--- config.mk ---
export PLATFORM = asap7
export DESIGN_NAME = fpga_fifo_push_arb
export DESIGN_NICKNAME = d
export VERILOG_FILES = /design/src/rtl/fpga_fifo_arb_pkg.sv /design/src/rtl/rr_prio_sel.sv /design/src/rtl/fpga_fifo_push_arb.sv
export SDC_FILE = /design/constraint.sdc
export NUM_CORES = 1
export LEC_CHECK = 0
export ABC_AREA = 0
export BUFFER_PORTS_ARGS = -buffer_cell BUFx2_ASAP7_75t_R
export CAP_MARGIN = 20
export CORE_AREA = 3 3 11.4 11.6
export CORNER = TC
export CTS_BUF_LIST = BUFx8_ASAP7_75t_R BUFx16f_ASAP7_75t_R
export CTS_CLUSTER_SIZE = 24
export DETAILED_ROUTE_END_ITERATION = 12
export DIE_AREA = 0 0 14.4 14.6
export PLACE_DENSITY_LB_ADDON = 0.15
export SLEW_MARGIN = 20
export SYNTH_ARGS = -nofsm -noshare
export SYNTH_HDL_FRONTEND = slang
export SYNTH_HIERARCHICAL = 1
export SYNTH_MINIMUM_KEEP_SIZE = 0
export SYNTH_SLANG_ARGS = --single-unit
export TNS_END_PERCENT = 5
--- constraint.sdc ---
# times in ps, capacitances in fF
create_clock -name clk_i -period 620 [get_ports clk_i]
set_input_delay 62 -clock clk_i [delete_from_list [all_inputs] [get_ports clk_i]]
set_output_delay 62 -clock clk_i [all_outputs]
set_load 5 [all_outputs]
--- src/rtl/fpga_fifo_arb_pkg.sv ---
// Shared types for the FIFO push arbiter.
// Defining FPGA_FIFO_ARB_ID_TAG_EN prepends the served requester index to each pushed word.
package fpga_fifo_arb_pkg;

  typedef enum logic [1:0] {
    IDLE   = 2'd0,
    LOCKED = 2'd1,
    FLUSH  = 2'd2
  } arb_state_e;

`ifdef FPGA_FIFO_ARB_ID_TAG_EN
  localparam bit TagEn = 1'b1;
`else
  localparam bit TagEn = 1'b0;
`endif

  function automatic int tag_width(input int id_w);
    return TagEn ? id_w : 0;
  endfunction

endpackage

--- src/rtl/rr_prio_sel.sv ---
// Combinational find-first selector: first set request at or above ptr, wrapping to 0.
module rr_prio_sel
  import fpga_fifo_arb_pkg::*;
#(
  parameter  int NUM_REQ = 4,
  localparam int IdW     = $clog2(NUM_REQ)
) (
  input  logic [NUM_REQ-1:0] req,
  input  logic [IdW-1:0]     ptr,
  output logic [NUM_REQ-1:0] gnt,
  output logic [IdW-1:0]     idx,
  output logic               found
);

  int             cand;
  logic [IdW-1:0] cand_idx;

  // Scan from the farthest offset down so the nearest request to ptr wins last.
  always_comb begin
    gnt      = '0;
    idx      = '0;
    found    = 1'b0;
    cand     = 0;
    cand_idx = '0;
    for (int off = NUM_REQ - 1; off >= 0; off--) begin
      cand     = (int'(ptr) + off) % NUM_REQ;
      cand_idx = IdW'(cand);
      if (req[cand_idx]) begin
        gnt           = '0;
        gnt[cand_idx] = 1'b1;
        idx           = cand_idx;
        found         = 1'b1;
      end
    end
  end

endmodule

--- src/rtl/fpga_fifo_push_arb.sv ---
// Round-robin, burst-locking arbiter pushing requester beats into one FIFO, with flush handshake.
// Build option: FPGA_FIFO_ARB_ID_TAG_EN tags each pushed word with the served requester index.
module fpga_fifo_push_arb
  import fpga_fifo_arb_pkg::*;
#(
  parameter  int NUM_REQ    = 4,
  parameter  int DATA_WIDTH = 32,
  localparam int IdW        = $clog2(NUM_REQ),
  localparam int TagW       = tag_width(IdW)
) (
  input  logic                          clk_i,
  input  logic                          rst_i,
  input  logic [NUM_REQ-1:0]            req_valid_i,
  input  logic [NUM_REQ-1:0]            req_last_i,
  input  logic [NUM_REQ*DATA_WIDTH-1:0] req_data_i,
  output logic [NUM_REQ-1:0]            req_ready_o,
  input  logic                          flush_req_i,
  output logic                          flush_ack_o,
  output logic                          fifo_push_o,
  output logic [TagW+DATA_WIDTH-1:0]    fifo_data_o,
  input  logic                          fifo_full_i,
  output logic                          fifo_flush_o,
  output logic [IdW-1:0]                grant_id_o,
  output logic                          busy_o
);

  arb_state_e          state, state_nxt;
  logic [IdW-1:0]      rr_ptr, rr_ptr_nxt;
  logic [IdW-1:0]      lock_id, lock_id_nxt;
  logic [NUM_REQ-1:0]  sel_gnt;
  logic [IdW-1:0]      sel_idx;
  logic                sel_found;
  logic                accept;
  logic                flush_c;
  logic [IdW-1:0]      srv_id;
  logic [NUM_REQ-1:0]  ready_c;
  logic [DATA_WIDTH-1:0] payload;

  function automatic logic [IdW-1:0] wrap_inc(input logic [IdW-1:0] i);
    if (int'(i) == NUM_REQ - 1) return '0;
    return i + IdW'(1);
  endfunction

  rr_prio_sel #(.NUM_REQ(NUM_REQ)) u_sel (
    .req   (req_valid_i),
    .ptr   (rr_ptr),
    .gnt   (sel_gnt),
    .idx   (sel_idx),
    .found (sel_found)
  );

  always_ff @(posedge clk_i) begin
    if (rst_i) begin
      state   <= IDLE;
      rr_ptr  <= '0;
      lock_id <= '0;
    end else begin
      state   <= state_nxt;
      rr_ptr  <= rr_ptr_nxt;
      lock_id <= lock_id_nxt;
    end
  end

  // A full FIFO freezes IDLE/LOCKED entirely, including a pending flush; FLUSH always lasts one cycle.
  always_comb begin
    state_nxt   = state;
    rr_ptr_nxt  = rr_ptr;
    lock_id_nxt = lock_id;
    accept      = 1'b0;
    flush_c     = 1'b0;
    srv_id      = '0;
    ready_c     = '0;
    case (state)
      IDLE: begin
        if (!fifo_full_i) begin
          if (flush_req_i) begin
            state_nxt = FLUSH;
          end else if (sel_found) begin
            accept  = 1'b1;
            srv_id  = sel_idx;
            ready_c = sel_gnt;
            if (req_last_i[sel_idx]) begin
              rr_ptr_nxt = wrap_inc(sel_idx);
            end else begin
              state_nxt   = LOCKED;
              lock_id_nxt = sel_idx;
            end
          end
        end
      end
      LOCKED: begin
        if (req_valid_i[lock_id] && !fifo_full_i) begin
          accept           = 1'b1;
          srv_id           = lock_id;
          ready_c[lock_id] = 1'b1;
          if (req_last_i[lock_id]) begin
            state_nxt  = IDLE;
            rr_ptr_nxt = wrap_inc(lock_id);
          end
        end
      end
      FLUSH: begin
        flush_c   = 1'b1;
        state_nxt = IDLE;
      end
      default: state_nxt = IDLE;
    endcase
  end

  assign payload = req_data_i[srv_id*DATA_WIDTH +: DATA_WIDTH];

  // Outputs are forced low while reset is asserted so an abandoned burst or flush leaves no strobe.
  assign fifo_push_o  = accept & ~rst_i;
  assign req_ready_o  = rst_i ? '0 : ready_c;
  assign grant_id_o   = fifo_push_o ? srv_id : '0;
  assign fifo_flush_o = flush_c & ~rst_i;
  assign flush_ack_o  = flush_c & ~rst_i;
  assign busy_o       = (state != IDLE) & ~rst_i;

`ifdef FPGA_FIFO_ARB_ID_TAG_EN
  assign fifo_data_o = fifo_push_o ? {srv_id, payload} : '0;
`else
  assign fifo_data_o = fifo_push_o ? payload : '0;
`endif

endmodule

Word level (Yosys, flattened, before mapping)
Index checks and enable logic that the tools add are counted.
Storage, ports and cells
  output and inout port bits: 42
  register bits after elaboration: 6
  bits of input ports: 140
Cells by class
  shift operators: 1
  $add $sub $neg: 5
  muxes and demuxes: 83
  reductions and logical operators: 13
  equal/unequal tests: 12
  magnitude comparators: 11
  bitwise operators: 7
Operators by type and width (count)
  $shiftx 128x8->32: 1
  $mux 2: 25
  $mux 4: 9
  $mux 32: 1
  $mux 1: 31
  $lt 2x3->1 const B: 6
  $bmux 1 s2: 7
  $ne 2x2->1 const B: 6
  $pmux 2 s2: 3
  $demux 1 s2: 5
  $ge 2x1->1 const B: 5
  $reduce_and 5->1: 2
  $pmux 4 s2: 1
  $reduce_and 7->1: 1
  $add 2x1->2 const B: 3
  $eq 2x1->1 const B: 3
  $logic_and 1x1->1: 6
  $ne 3x3->1 const B: 2
  $add 2x2->2 const B: 2
  $not 1->1: 4
  $reduce_bool 2->1: 2
  $and 1x1->1: 3
  $eq 2x2->1 const B: 1
  $logic_not 2->1: 1
  other kinds (2): 2

Depth between registers and ports, before layout
Gate-level depths: netlist (run 1).
  depth after elaboration: 20
  gate-level depth with buffers: 13

Cells and area by module
Netlist (run 1), hierarchy kept.
By module, submodules not included
  fpga_fifo_push_arb: cells an instance 281, times used 1, area each 28.898 sq um
  rr_prio_sel: cells an instance 33, times used 1, area each 3.587 sq um

Worst setup path after synthesis (run 1)
Ideal clock, no wire load.
  kind: input port to output port
  start point: input port req_valid_i[0]
  end point: output port fifo_data_o[21]
  path slack: 211.8 ps
  stages: 9
  buffers on the path: 3
  arrival time: 346.2 ps
  data required time: 558.0 ps
  cells stage by stage: BUFx8 OR4x1 AND5x2 AO32x1 BUFx3 BUFx6f AND2x2 AO221x1 OA211x2
On the way
  longest elaborated chain between the ends: 12
  elaborated cells on any way between the ends: 32
  classes of those cells: shift: 1; mux: 29; bitwise: 1; reduce/logical: 1
RTL lines
  from (decl): line fpga_fifo_push_arb.sv:13  | input logic [NUM_REQ-1:0] req_valid_i,
  $bmux 1 s2: line rr_prio_sel.sv:28  | if (req[cand_idx]) begin
  $mux 1 (not written as such): line rr_prio_sel.sv:28
  $mux 1 (3 in a row): line rr_prio_sel.sv:28
  $mux 1 (*): line rr_prio_sel.sv:28
  net sel_found: line fpga_fifo_push_arb.sv:32  | logic sel_found;
  $mux 2 or $mux 1 (tied branches): line fpga_fifo_push_arb.sv:78  | end else if (sel_found) begin
  $mux 2 or $mux 1 (tied branches): line fpga_fifo_push_arb.sv:76  | if (flush_req_i) begin
  $mux 2 or $mux 1 (tied branches): line fpga_fifo_push_arb.sv:75  | if (!fifo_full_i) begin
  $pmux 2 s2 or $pmux 1 s2 (tied branches): line fpga_fifo_push_arb.sv:73  | case (state)
  $shiftx 128x8->32 or $and 1x1->1 (tied branches): line fpga_fifo_push_arb.sv:110, fpga_fifo_push_arb.sv:113
  $mux 32 (*): line fpga_fifo_push_arb.sv:123  | assign fifo_data_o = fifo_push_o ? payload : '0;
  to (decl): line fpga_fifo_push_arb.sv:20  | output logic [TagW+DATA_WIDTH-1:0] fifo_data_o,
Mark *: on every way through the listed nets, which the timed path passes. The rest lies on a longest branch. The select of a mux whose other input is x is not followed.

Worst setup path after layout (run 1)
  start point: register lock_id[0]
  end point: output port fifo_data_o[4]
On the way
  longest elaborated chain between the ends: 7
  elaborated cells on any way between the ends: 10
  classes of those cells: shift: 1; mux: 7; bitwise: 1; reduce/logical: 1
RTL lines
  from (decl): line fpga_fifo_push_arb.sv:29  | logic [IdW-1:0] lock_id, lock_id_nxt;
  from (signal assigned): line fpga_fifo_push_arb.sv:60  | lock_id <= lock_id_nxt;
  $bmux 1 s2: line fpga_fifo_push_arb.sv:92  | if (req_valid_i[lock_id] && !fifo_full_i) begin
  $mux 1 (not written as such): line fpga_fifo_push_arb.sv:92
  $logic_and 1x1->1: line fpga_fifo_push_arb.sv:92
  $mux 2 or $mux 1 (tied branches): line fpga_fifo_push_arb.sv:92
  $pmux 2 s2 or $pmux 1 s2 (tied branches): line fpga_fifo_push_arb.sv:73
  $shiftx 128x8->32 or $and 1x1->1 (tied branches): line fpga_fifo_push_arb.sv:110, fpga_fifo_push_arb.sv:113
  $mux 32 (*): line fpga_fifo_push_arb.sv:123
Mark *: on every way between the ends. The rest lies on a longest branch, timed or not. The select of a mux whose other input is x is not followed.

==> impl_summary.log, run 1 <==
INFO  metric run_status = finished clean
INFO  metric timing.max_slew.rel_slack = 61.1%
INFO  metric worst_ep_required_time = 558 ps
INFO  metric cp-startpoint = lock_id[0]$_SDFFE_PP0P_
INFO  metric cts_hold_buf = 0
INFO  metric pwr-share-clk = 20.9%
INFO  metric globalRouteOverflowTotal = 0
INFO  metric first_global_vias = 3,413
INFO  metric final.setup.tns = 0 ps
INFO  metric power_density = 2310 mW/mm²
INFO  metric worst-r2r-cell-count = 10
INFO  metric max_cap_viol_count = 0
INFO  metric post-route-min-period = 523 ps
INFO  metric final.fill_count = 431
INFO  metric timing.critical_path.cells = NAND2x1, OA211x2, OR4x2, BUFx3, AND3x1, AO21x1, AO22x2, BUFx2
INFO  metric timing.rr.end = state[0]$_SDFFE_PP0P_
INFO  metric hold_path_end = rr_ptr[0]$_SDFFE_PP0P_
INFO  metric cp.buffers_inverters = 2
INFO  metric grt_pass1_wl = 2.05 mm
INFO  metric syn_inst = 314
INFO  metric number_of_nets_produced_by_synthesis = 454
INFO  metric postSynthAreaPerCell = 0.103 µm²
INFO  metric post-route-drc-count = 0
INFO  metric place_congestion = 0.547
INFO  metric drt_first_iter_violations = 65
INFO  metric arrival = 461 ps
INFO  metric ant_nets = 0
INFO  metric total_switching_power = 0.0000370 W
INFO  metric die-height = 14.6 µm
INFO  metric hpwlAfterDp = 1.25 mm
INFO  metric design.die.area = 210 µm²
INFO  metric rsz0062_at_grt = no
INFO  metric setup.worst_path.end_class = output pin
INFO  metric achievable-frequency = 1910 MHz
INFO  metric critical-path-slowest-cell = DFFHQNx1_ASAP7_75t_R
INFO  metric finalSetupViolCount = 0
INFO  metric fp.coreArea = 67.8 µm²
INFO  metric grt_use_total = 7.76%
INFO  metric ys_seq_area_share = 5.39%
INFO  metric number_of_buffers_between_clock_root_and_the_deepest_sink = 2
INFO  metric post_cts.resized_instances = 0
INFO  metric htree_levels = 1
INFO  metric ys_async_sr_fraction = 0%
INFO  metric clkLatencyLatePin = 42 ps
INFO  metric fp-row-count = 30
INFO  metric worst-r2r-setup-slack = 243 ps
INFO  metric drtPass1Iterations = 4
INFO  metric power.switching_fraction = 35.9%
INFO  metric hold_ws = 35.8 ps
INFO  metric grt_start_max_net_pins = 36
INFO  metric cts_tree = built
INFO  metric postSynthRegisterBits = 6
INFO  metric dominantRegCellSynth = DFFHQNx1_ASAP7_75t_R
INFO  metric clock_skew = 0.940 ps
INFO  metric dr_total_vias = 3,817
INFO  metric intPower = 0.0000661 W
INFO  metric largest_vdd_supply_drop = 0.745 mV
INFO  metric number_of_diodes_added_for_antenna_fixing = 0
INFO  metric die_w = 14.4 µm
INFO  metric mappedNetlistArea = 32.5 µm²
INFO  metric post_cts.repair.setup_buffers = 0
INFO  metric synthesis.yosys.warnings = 33
INFO  metric io_buffers = 181
INFO  metric worst_path_dominant_cell_family = simple AND/OR/NAND/NOR gates
INFO  metric dp_worst_setup_slack = 144 ps
INFO  metric design.portCount = 182
INFO  metric hold_start = rst_i
INFO  metric cts-buffers-inserted = 3
INFO  metric combinational_share_of_power = 65.4%
INFO  metric critical_path.max_fanout = 35
INFO  metric min_delay_path_depth = 2
INFO  metric routed_via_density = 7.22
INFO  metric layout_setup_ws = 96.6 ps
INFO  metric report.final.slew_viol_count = 0
INFO  metric worst-slew-pin-transition = 124 ps
INFO  metric static-leakage-power = 42.5 nW
INFO  metric initial_utilization = 47.9%
INFO  metric layout_worst_path_cycle_share = 84.4%
INFO  metric clock-root-buffer = BUFx8_ASAP7_75t_R
INFO  metric fin_nets = 611
INFO  metric drt-total-wl = 1.45 mm
INFO  metric worst_hold_path_type = primary input to flip-flop
INFO  metric areaGrowthSynthToFinish = 37.7%
INFO  metric yosysUniqueCellTypes = 39
INFO  metric worst_setup_hold_path_clk_slew = 10 ps
INFO  metric setup.worst_path.start_class = flip-flop
INFO  metric critical_path.reg2reg.startpoint = rr_ptr[1]$_SDFFE_PP0P_
INFO  metric delay_contributed_by_the_slowest_stage_of_the_critical_path = 94 ps
INFO  metric count_of_final_hold_check_violations = 0
INFO  metric p_seq_share = 13.8%
INFO  metric cts.sink_count = 6
INFO  metric final_routed_wire_length_divided_by_cell_count = 2.74 µm
INFO  metric drive_above_1_share = 58.8%
INFO  metric worst-setup-path-type = flip-flop to output pin
[final cells by class]
class / count / area [µm²] / area share [%]
inverters: 20 / 0.977 / 2.18
flip-flops and latches: 6 / 1.75 / 3.91
well taps: 60 / 1.75 / 3.91
repair buffers: 186 / 13.6 / 30.5
clock buffers: 3 / 0.525 / 1.17
multi-input cells: 254 / 26.1 / 58.3
[sequential cells by signal, summed over array words and instances, names as in the netlist]
signal / count
lock_id: 2
rr_ptr: 2
state: 2
[kinds of logic after synthesis]
kind of cell / count (synthesis) / share of synthesized area [%]
and+or+nand+nor: 115 / 33.2
buffers and inverters: 54 / 14.3
AOI/OAI and AO/OA: 137 / 46.1
DFF: 6 / 5.39
xor gates and xnor gates: 2 / 0.987
[power groups by stage]
stage          Sequential [W]  Combinational [W]  Clock [W]
2_1_floorplan       0.0000138          0.0000491          0
3_3_place_gp        0.0000144          0.0000668          0
3_5_place_dp        0.0000145          0.0000674          0
4_1_cts             0.0000142          0.0000675  0.0000214
5_1_grt             0.0000143          0.0000704  0.0000222
6_report            0.0000142          0.0000674  0.0000215
[synth_stat cells (all sizes together) (5+ instances only)]
library cell | instances | area (µm²)
AO21 | 72 | 6.30
AO22 | 26 | 3.78
INV | 20 | 0.977
AO221 | 8 | 1.17
NAND2 | 14 | 1.34
DFFHQN | 6 | 1.75
BUF | 34 | 3.67
AND2 | 27 | 2.48
AND4 | 5 | 0.554
OA211 | 16 | 1.87
AND3 | 56 | 4.90
[worst reg2reg max path, stage by stage, from the launching register on]
cell and delay (ps):
DFFHQNx1_ASAP7_75t_R 46, INVx1_ASAP7_75t_R 54, INVx5_ASAP7_75t_R 24, NAND2x2_ASAP7_75t_R 18, AO21x1_ASAP7_75t_R 20, AND3x1_ASAP7_75t_R 51
OA211x2_ASAP7_75t_R 45, NOR2x1_ASAP7_75t_R 21, OR4x1_ASAP7_75t_R 44, NAND2x1_ASAP7_75t_R 12, AND4x1_ASAP7_75t_R 32
[worst max-delay path by stage]
stage | to | slack (ps) | cells after the start
finish | fifo_data_o[4] | 97 | 8
global route | fifo_data_o[28] | 84 | 8
CTS | fifo_data_o[19] | 100 | 8
detailed placement | fifo_data_o[19] | 144 | 8
global placement | fifo_data_o[19] | 149 | 8
floorplan | fifo_data_o[21] | 212 | 9
[cell usage in the layout (no fill, tap or decap), drive strengths merged]
cell type | netlist | final
BUF | 34 | 189
AO21 | 72 | 72
AND3 | 56 | 56
AND2 | 27 | 27
AO22 | 26 | 26
INV | 20 | 20
OA211 | 16 | 16
NAND2 | 14 | 14
AO221 | 8 | 8
DFFHQN | 6 | 6
AND4 | 5 | 5
OR3 | 3 | 3
OAI21 | 3 | 3
OA21 | 3 | 3
OR4 | 3 | 3
AOI21 | 2 | 2
AO32 | 2 | 2
AOI22 | 2 | 2
OR2 | 2 | 2
NOR2 | 2 | 2
XOR2 | 2 | 2
AND5 | 2 | 2
NAND3 | 1 | 1
AOI211 | 1 | 1
OA22 | 1 | 1
OAI22 | 1 | 1
[layer usage]
metal / wire (µm) / up-vias / GRT usage (%)
M1: - / 1484 / -
M2: 457 / 1889 / 14.2
M3: 511 / 346 / 11.9
M4: 245 / 98 / 5.39
M5: 236 / 0 / 7.51
M6: 0 / 0 / 0
M7: 0 / - / 0
[per-stage QoR]
stage                     cells  util (%)  cell area [µm²]  power [W]
after floorplan             314         -             32.5  0.0000628
after global routing        529      66.0             44.7   0.000107
after CTS                   529      66.0             44.7   0.000103
final                       529      66.0             44.7   0.000103
after global placement      526      65.2             44.2  0.0000812
after detailed placement    526      65.2             44.2  0.0000818
Power figures use the tool's default switching activity.
==> inputs of run 2 (changes only) <==
--- a/config.mk
+++ b/config.mk
@@ -8,12 +8,12 @@
 export ABC_AREA = 0
 export BUFFER_PORTS_ARGS = -buffer_cell BUFx2_ASAP7_75t_R
 export CAP_MARGIN = 20
-export CORE_AREA = 3 3 11.4 11.6
+export CORE_AREA = 3 3 12.2 12.4
 export CORNER = TC
 export CTS_BUF_LIST = BUFx8_ASAP7_75t_R BUFx16f_ASAP7_75t_R
 export CTS_CLUSTER_SIZE = 24
 export DETAILED_ROUTE_END_ITERATION = 12
-export DIE_AREA = 0 0 14.4 14.6
+export DIE_AREA = 0 0 15.2 15.4
 export PLACE_DENSITY_LB_ADDON = 0.15
 export SLEW_MARGIN = 20
 export SYNTH_ARGS = -nofsm -noshare
==> constraint.sdc (replaced) <==
# times in ps, capacitances in fF
create_clock -name clk_i -period 480 [get_ports clk_i]
set_input_delay 48 -clock clk_i [delete_from_list [all_inputs] [get_ports clk_i]]
set_output_delay 48 -clock clk_i [all_outputs]
set_load 5 [all_outputs]
==> impl_summary.log, run 2 (synthesis gave the netlist of run 1 again) <==
INFO  metric run_status = finished clean
INFO  metric hpwlAfterDp = 1.24 mm (-0.40%)
INFO  metric globalRouteOverflowTotal = 0 (unchanged)
INFO  metric post_cts.repair.setup_buffers = 0 (unchanged)
INFO  metric post-route-drc-count = 0 (unchanged)
INFO  metric areaGrowthSynthToFinish = 39.7%
INFO  metric drive_above_1_share = 59.3% (+0.43 points)
INFO  metric pwr-share-clk = 20.4% (-0.5 points)
INFO  metric min_delay_path_depth = 2 (unchanged)
INFO  metric drt-total-wl = 1.48 mm (+1.9%)
INFO  metric intPower = 0.0000864 W (+31%)
INFO  metric grt_use_total = 7.10% (-0.65 points)
INFO  metric setup.worst_path.start_class = flip-flop
INFO  metric final.setup.tns = 0 ps (unchanged)
INFO  metric hold_ws = 23.4 ps (-12.4 ps)
INFO  metric worst-r2r-cell-count = 12 (+2)
INFO  metric fp.coreArea = 81.3 µm² (+20%)
INFO  metric grt_pass1_wl = 2.11 mm (+2.9%)
INFO  metric first_global_vias = 3,653 (+7.0%)
INFO  metric count_of_final_hold_check_violations = 0 (unchanged)
INFO  metric drtPass1Iterations = 4 (unchanged)
INFO  metric post-route-min-period = 463 ps
INFO  metric largest_vdd_supply_drop = 0.964 mV (+29%)
INFO  metric number_of_diodes_added_for_antenna_fixing = 0 (unchanged)
INFO  metric fp-row-count = 33 (+10%)
INFO  metric post_cts.resized_instances = 0 (unchanged)
INFO  metric routed_via_density = 7.31 (+1.3%)
INFO  metric die-height = 15.4 µm (+5.5%)
INFO  metric cts_tree = built
INFO  metric clock-root-buffer = BUFx8_ASAP7_75t_R
INFO  metric power.switching_fraction = 35.8% (-0.10 points)
INFO  metric worst-setup-path-type = flip-flop to output pin
INFO  metric cts.sink_count = 6 (unchanged)
INFO  metric dr_total_vias = 3,946 (+3.4%)
INFO  metric initial_utilization = 39.9% (-8.0 points)
INFO  metric rsz0062_at_grt = no
INFO  metric power_density = 2960 mW/mm² (+29%)
INFO  metric fin_nets = 616 (+0.82%)
INFO  metric timing.max_slew.rel_slack = 64.1% (+3.0 points)
INFO  metric layout_commonest_cell = BUFx2_ASAP7_75t_R
INFO  metric layout_worst_path_cycle_share = 96.4%
INFO  metric report.final.slew_viol_count = 0 (unchanged)
INFO  metric cts-buffers-inserted = 3 (unchanged)
INFO  metric achievable-frequency = 2160 MHz
INFO  metric worst-slew-pin-transition = 115 ps (-9.48 ps)
INFO  metric clock_skew = 0.631 ps (-0.309 ps)
INFO  metric final.fill_count = 492 (+14%)
INFO  metric clkLatencyLatePin = 41 ps (about the same)
INFO  metric number_of_buffers_between_clock_root_and_the_deepest_sink = 2 (unchanged)
INFO  metric drt_first_iter_violations = 197 (+200%)
INFO  metric ant_nets = 0 (unchanged)
INFO  metric finalSetupViolCount = 0 (unchanged)
INFO  metric io_buffers = 181 (unchanged)
INFO  metric power = 0.000135 W (+30%)
INFO  metric cts_hold_buf = 0 (unchanged)
INFO  metric design.die.area = 234 µm² (+11%)
INFO  metric static-leakage-power = 43.4 nW (+2.3%)
INFO  metric fin_cells = 540 (+2.1%)
INFO  metric htree_levels = 1 (unchanged)
INFO  metric worst_setup_hold_path_clk_slew = 10 ps (about the same)
INFO  metric final_routed_wire_length_divided_by_cell_count = 2.74 µm (-0.21%)
INFO  metric die_w = 15.2 µm (+5.6%)
INFO  metric max_cap_viol_count = 0 (unchanged)
INFO  metric critical_path.max_fanout = 17 (-51%)
INFO  metric setup.worst_path.end_class = output pin
INFO  metric worst_ep_required_time = 432 ps (-126 ps)
INFO  metric arrival = 415 ps (-47 ps)
INFO  metric combinational_share_of_power = 66.1% (+0.7 points)
INFO  metric layout_top_registers = lock_id: 2 flops, rr_ptr: 2 flops, state: 2 flops
INFO  metric p_seq_share = 13.4% (-0.4 points)
INFO  metric placed_cells_incl_taps = 537 (+2.1%)
INFO  metric top_library_cells_by_usage_in_the_layout_fill_and_taps_aside = BUFx2_ASAP7_75t_R, AO21x1_ASAP7_75t_R, AND3x1_ASAP7_75t_R, AND2x2_ASAP7_75t_R, AO22x2_ASAP7_75t_R
INFO  metric design.portCount = 182 (unchanged)
INFO  metric total_switching_power = 0.0000481 W (+30%)
INFO  metric place_congestion = 0.582 (+6.4%)
INFO  metric grt_start_max_net_pins = 58 (+61%)
INFO  metric worst_hold_path_type = primary input to flip-flop
## run 2: area by class of cell
type	count	area [µm²]	area share, %
timing repair buffer	191	14.1	31.1
inverter	20	0.977	2.15
tap	66	1.92	4.24
multi-input combinational	254	26.1	57.5
clock buffer	3	0.525	1.16
sequential	6	1.75	3.85
## run 2: power groups by stage
stage	registers, W	clock network, W	logic, W
global placement	0.0000184	0	0.0000883
detailed placement	0.0000184	0	0.0000887
finish	0.0000181	0.0000275	0.0000890
CTS	0.0000181	0.0000277	0.0000889
global route	0.0000182	0.0000285	0.0000929
floorplan	0.0000178	0	0.0000634
## run 2: path summary, 6_finish.rpt
| kind | to | start | slack [ps] |
|---|---|---|---|
| worst max-delay path | fifo_data_o[31] | rr_ptr[0]$_SDFFE_PP0P_ | 17 |
| worst min-delay path | rr_ptr[0]$_SDFFE_PP0P_ | rst_i | 23 |
| worst max register to register | state[0]$_SDFFE_PP0P_ | rr_ptr[1]$_SDFFE_PP0P_ | 119 |
| worst min register to register | rr_ptr[0]$_SDFFE_PP0P_ | rr_ptr[0]$_SDFFE_PP0P_ | 81 |
## run 2: metal layers
| layer | share of wire (%) | GRT usage [%] | up-vias | wire (µm) |
|---|---|---|---|---|
| M1 | - | - | 1494 | - |
| M2 | 29 | 12.8 | 1988 | 431 |
| M5 | 16 | 6.80 | 0 | 230 |
| M7 | 0 | 0 | - | 0 |
| M6 | 0 | 0 | 0 | 0 |
| M4 | 23 | 6.89 | 96 | 334 |
| M3 | 33 | 9.72 | 368 | 481 |
## run 2: metrics by stage
step | cell area (µm²) | util [%] | setup slack (ps)
after floorplan | 32.5 | - | 93.4
after global placement | 44.9 | 55.2 | 51.5
after detailed placement | 44.9 | 55.2 | 46.5
after CTS | 45.4 | 55.8 | 18.1
after global routing | 45.4 | 55.8 | 0.368
final | 45.4 | 55.8 | 17.1
## run 2: critical path, stage by stage (launching register included)
cell	delay, ps
DFFHQNx1_ASAP7_75t_R	57
INVx1_ASAP7_75t_R	29
INVx1_ASAP7_75t_R	24
AO21x1_ASAP7_75t_R	23
AOI22x1_ASAP7_75t_R	22
AO32x1_ASAP7_75t_R	78
AND2x2_ASAP7_75t_R	40
AO221x1_ASAP7_75t_R	30
OA211x2_ASAP7_75t_R	35
BUFx2_ASAP7_75t_R	30
==> inputs of run 3 (changes only) <==
--- a/config.mk
+++ b/config.mk
@@ -8,17 +8,15 @@
 export ABC_AREA = 0
 export BUFFER_PORTS_ARGS = -buffer_cell BUFx2_ASAP7_75t_R
 export CAP_MARGIN = 20
-export CORE_AREA = 3 3 12.2 12.4
+export CORE_AREA = 3 3 12.1 12.3
 export CORNER = TC
 export CTS_BUF_LIST = BUFx8_ASAP7_75t_R BUFx16f_ASAP7_75t_R
 export CTS_CLUSTER_SIZE = 24
 export DETAILED_ROUTE_END_ITERATION = 12
-export DIE_AREA = 0 0 15.2 15.4
+export DIE_AREA = 0 0 15.1 15.3
 export PLACE_DENSITY_LB_ADDON = 0.15
 export SLEW_MARGIN = 20
 export SYNTH_ARGS = -nofsm -noshare
 export SYNTH_HDL_FRONTEND = slang
-export SYNTH_HIERARCHICAL = 1
-export SYNTH_MINIMUM_KEEP_SIZE = 0
 export SYNTH_SLANG_ARGS = --single-unit
 export TNS_END_PERCENT = 5
==> impl_summary.log, run 3 <==
INFO  metric first_global_vias = 3,357 (-8.1%)
INFO  metric timing.rr.end = rr_ptr[0]$_SDFFE_PP0P_
INFO  metric io_buffers = 181 (unchanged)
INFO  metric die-height = 15.3 µm (-0.65%)
INFO  metric post-route-drc-count = 0 (unchanged)
INFO  metric areaGrowthSynthToFinish = 42.6%
INFO  metric cts.sink_count = 6 (unchanged)
INFO  metric clkLatencyLatePin = 41 ps (about the same)
INFO  metric timing.critical_path.cells = BUFx3, INVx1, AO211x2, AO22x1, OR2x2, AND3x1, BUFx3, AO32x1, BUFx2
INFO  metric synthSimpleGateAreaFrac = 32.8% (-0.41 points)
INFO  metric cts-buffers-inserted = 3 (unchanged)
INFO  metric globalRouteOverflowTotal = 0 (unchanged)
INFO  metric drtPass1Iterations = 2 (-2)
INFO  metric design.die.area = 231 µm² (-1.3%)
INFO  metric cp.buffers_inverters = 4 (+1)
INFO  metric number_of_nets_produced_by_synthesis = 444 (-2.2%)
INFO  metric postSynthAreaPerCell = 0.104 µm² (+0.18%)
INFO  metric final.setup.tns = 0 ps (unchanged)
INFO  metric main_combinational_cell_family_by_area_after_synthesis = compound AO/OA/AOI/OAI gates
INFO  metric largest_vdd_supply_drop = 1.04 mV (+8.1%)
INFO  metric drt_first_iter_violations = 39 (-80%)
INFO  metric max_cap_viol_count = 0 (unchanged)
INFO  metric fin_cells = 531 (-1.7%)
INFO  metric post-route-min-period = 465 ps (+1.74 ps)
INFO  metric number_of_diodes_added_for_antenna_fixing = 0 (unchanged)
INFO  metric place_congestion = 0.544 (-6.4%)
INFO  metric delay_contributed_by_the_slowest_stage_of_the_critical_path = 66 ps (-12 ps)
INFO  metric setup.worst_path.start_class = flip-flop
INFO  metric rsz0062_at_grt = no
INFO  metric top_library_cells_by_usage_in_the_layout_fill_and_taps_aside = BUFx2_ASAP7_75t_R, AO21x1_ASAP7_75t_R, AND2x2_ASAP7_75t_R, AO22x2_ASAP7_75t_R, INVx1_ASAP7_75t_R
INFO  metric report.final.slew_viol_count = 0 (unchanged)
INFO  metric final_routed_wire_length_divided_by_cell_count = 2.71 µm (-0.85%)
INFO  metric fin_nets = 607 (-1.5%)
INFO  metric cts_tree = built
INFO  metric initial_utilization = 39.0% (-0.97 points)
INFO  metric run_status = finished clean
INFO  metric grt_use_total = 7.06% (-0.045 points)
INFO  metric postSynthRegisterBits = 6 (unchanged)
INFO  metric clock-root-buffer = BUFx8_ASAP7_75t_R
INFO  metric grt_start_max_net_pins = 65 (+12%)
INFO  metric mappedNetlistArea = 31.5 µm² (-3.0%)
INFO  metric dpl_cell_area = 44.4 µm² (-1.0%)
INFO  metric die_w = 15.1 µm (-0.66%)
INFO  metric dp_worst_setup_slack = 50.2 ps (+3.72 ps)
INFO  metric drive_above_1_share = 69.7% (+10 points)
INFO  metric critical_path.reg2reg.startpoint = rr_ptr[1]$_SDFFE_PP0P_
INFO  metric crit_cells = 9 (unchanged)
INFO  metric design.portCount = 182 (unchanged)
INFO  metric hpwlAfterDp = 1.26 mm (+1.2%)
INFO  metric ant_nets = 0 (unchanged)
INFO  metric placed_cells_incl_taps = 528 (-1.7%)
INFO  metric fp.coreArea = 80.8 µm² (-0.59%)
INFO  metric achievable-frequency = 2150 MHz (-0.37%)
INFO  metric critical_path.most_common_cell = BUFx3_ASAP7_75t_R
INFO  metric syn_inst = 304 (-3.2%)
INFO  metric clock_skew = 0.723 ps (+0.0919 ps)
INFO  metric critical_path.max_fanout = 32 (+15)
INFO  metric layout_commonest_cell = BUFx2_ASAP7_75t_R
INFO  metric synthesis.yosys.warnings = 1 (-97%)
INFO  metric count_of_final_hold_check_violations = 0 (unchanged)
INFO  metric drt-total-wl = 1.44 mm (-2.5%)
INFO  metric yosysUniqueCellTypes = 36 (-7.7%)
INFO  metric worst-r2r-cell-count = 8 (-4)
INFO  metric worst-setup-path-type = flip-flop to output pin
INFO  metric arrival = 417 ps (+2 ps)
INFO  metric layout_setup_ws = 15.4 ps (-1.74 ps)
INFO  metric power_density = 3300 mW/mm² (+11%)
INFO  metric worst-r2r-setup-slack = 150 ps (+30 ps)
INFO  metric worstSetupEndpoint = fifo_data_o[30]
INFO  metric grt_pass1_wl = 2.02 mm (-4.0%)
INFO  metric final_cell_area_excluding_filler_cells = 44.9 µm² (-1.0%)
INFO  metric htree_levels = 1 (unchanged)
INFO  metric synthTopCellsByArea = AO21x1_ASAP7_75t_R, AND2x2_ASAP7_75t_R, AO22x2_ASAP7_75t_R
INFO  metric worst-slew-pin-transition = 107 ps (-8.26 ps)
INFO  metric timing.max_slew.rel_slack = 66.7% (+2.6 points)
INFO  metric ys_async_sr_fraction = 0% (unchanged)
INFO  metric share_of_yosys_cell_area_claimed_by_the_top_area_cell_type = 19.7% (+0.32 points)
INFO  metric worst_setup_hold_path_clk_slew = 10 ps (about the same)
INFO  metric number_of_buffers_between_clock_root_and_the_deepest_sink = 2 (unchanged)
INFO  metric routed_via_density = 6.81 (-6.8%)
INFO  metric worst_path_dominant_cell_family = buffers and inverters
INFO  metric fraction_of_the_mapped_netlist_area_in_compound_gates = 47.8% (+1.6 points)
INFO  metric setup.worst_path.end_class = output pin
INFO  metric largest_area_contributor_in_the_synthesized_netlist = AO21x1_ASAP7_75t_R
INFO  metric worst_hold_path_type = primary input to flip-flop
INFO  metric cp-startpoint = rr_ptr[1]$_SDFFE_PP0P_
INFO  metric static-leakage-power = 45.6 nW (+5.0%)
INFO  metric layout_top_registers = lock_id: 2 flops, rr_ptr: 2 flops, state: 2 flops
INFO  metric hold_ws = 25.2 ps (+1.81 ps)
INFO  metric critical-path-slowest-cell = DFFHQNx1_ASAP7_75t_R
INFO  metric cell_with_the_most_instances_after_synthesis = AO21x1_ASAP7_75t_R
INFO  metric finalSetupViolCount = 0 (unchanged)
INFO  metric ys_seq_area_share = 5.55% (+0.17 points)
INFO  metric cts_hold_buf = 0 (unchanged)
INFO  metric dr_total_vias = 3,617 (-8.3%)
INFO  metric dominantRegCellSynth = DFFHQNx1_ASAP7_75t_R
INFO  metric fp-row-count = 33 (unchanged)
INFO  metric most_used_standard_cells_in_the_synthesized_netlist = AO21x1_ASAP7_75t_R, AND2x2_ASAP7_75t_R, AO22x2_ASAP7_75t_R
INFO  metric post_synth_xor_area_fraction = 1.02% (+0.031 points)
INFO  metric layout_worst_path_cycle_share = 96.8% (+0.36 points)
INFO  metric worst_ep_required_time = 432 ps (about the same)
INFO  metric post_synth_fa_ha_maj_area_fraction = 0% (unchanged)
run 3: cell count changes in the layout (fill, tap and decap cells not counted), moves of 4 or more:
cell / before / now
AND2x2_ASAP7_75t_R: 25 / 69
AO221x1_ASAP7_75t_R: 8 / 1
AND3x1_ASAP7_75t_R: 56 / 5
AO22x2_ASAP7_75t_R: 25 / 31
NOR2x1_ASAP7_75t_R: 2 / 6
OA211x2_ASAP7_75t_R: 16 / 7
run 3: cells by family after synthesis:
family,Yosys count
AO/OA/AOI/OAI,133
AND/OR/NAND/NOR,112
buffers and inverters,51
flip-flops,6
XOR/XNOR,2
run 3: stage by stage:
step	power [W]	util, %
4_1_cts	0.000149	55.6
3_5_place_dp	0.000121	54.9
5_1_grt	0.000154	55.6
3_3_place_gp	0.000120	54.9
6_report	0.000148	55.6
2_1_floorplan	0.0000960	-
run 3: worst min-delay path by stage:
stage,endpoint,start,slack (ps),cells past startpoint
5_1_grt,state[1]$_SDFFE_PP0P_,flush_req_i,26,2
2_1_floorplan,state[1]$_SDFFE_PP0P_,flush_req_i,50,1
3_5_place_dp,state[1]$_SDFFE_PP0P_,flush_req_i,69,2
3_3_place_gp,state[1]$_SDFFE_PP0P_,flush_req_i,69,2
4_1_cts,state[1]$_SDFFE_PP0P_,flush_req_i,25,2
6_report,state[1]$_SDFFE_PP0P_,flush_req_i,25,2
run 3: layout make-up:
cell class | instances | area [µm²]
fillers | 495 | 35.9
multi-input cells | 247 | 25.7
repair buffers | 190 | 14.2
well taps | 66 | 1.92
flip-flops and latches | 6 | 1.76
inverters | 19 | 0.860
clock buffers | 3 | 0.525
run 3: timing repair:
item	in CTS	in global routing
setup buffers	0	0
gates resized for setup	0	1
setup endpoints to repair	0	12
run 3: per-layer routing:
metal  global-route usage [%]  vias to the layer above  wire length [µm]
M4                       5.00                      124               262
M2                       13.8                     1756               453
M5                       6.09                        0               240
M1                          -                     1408                 -
M7                          0                        -                 0
M6                          0                        0                 0
M3                       10.6                      329               485
run 3: report_power, final:
part           switching [W]  total (W)  internal, W
Sequential        0.00000307  0.0000207    0.0000177
Clock             0.00000637  0.0000274    0.0000210
Combinational      0.0000468   0.000100    0.0000531
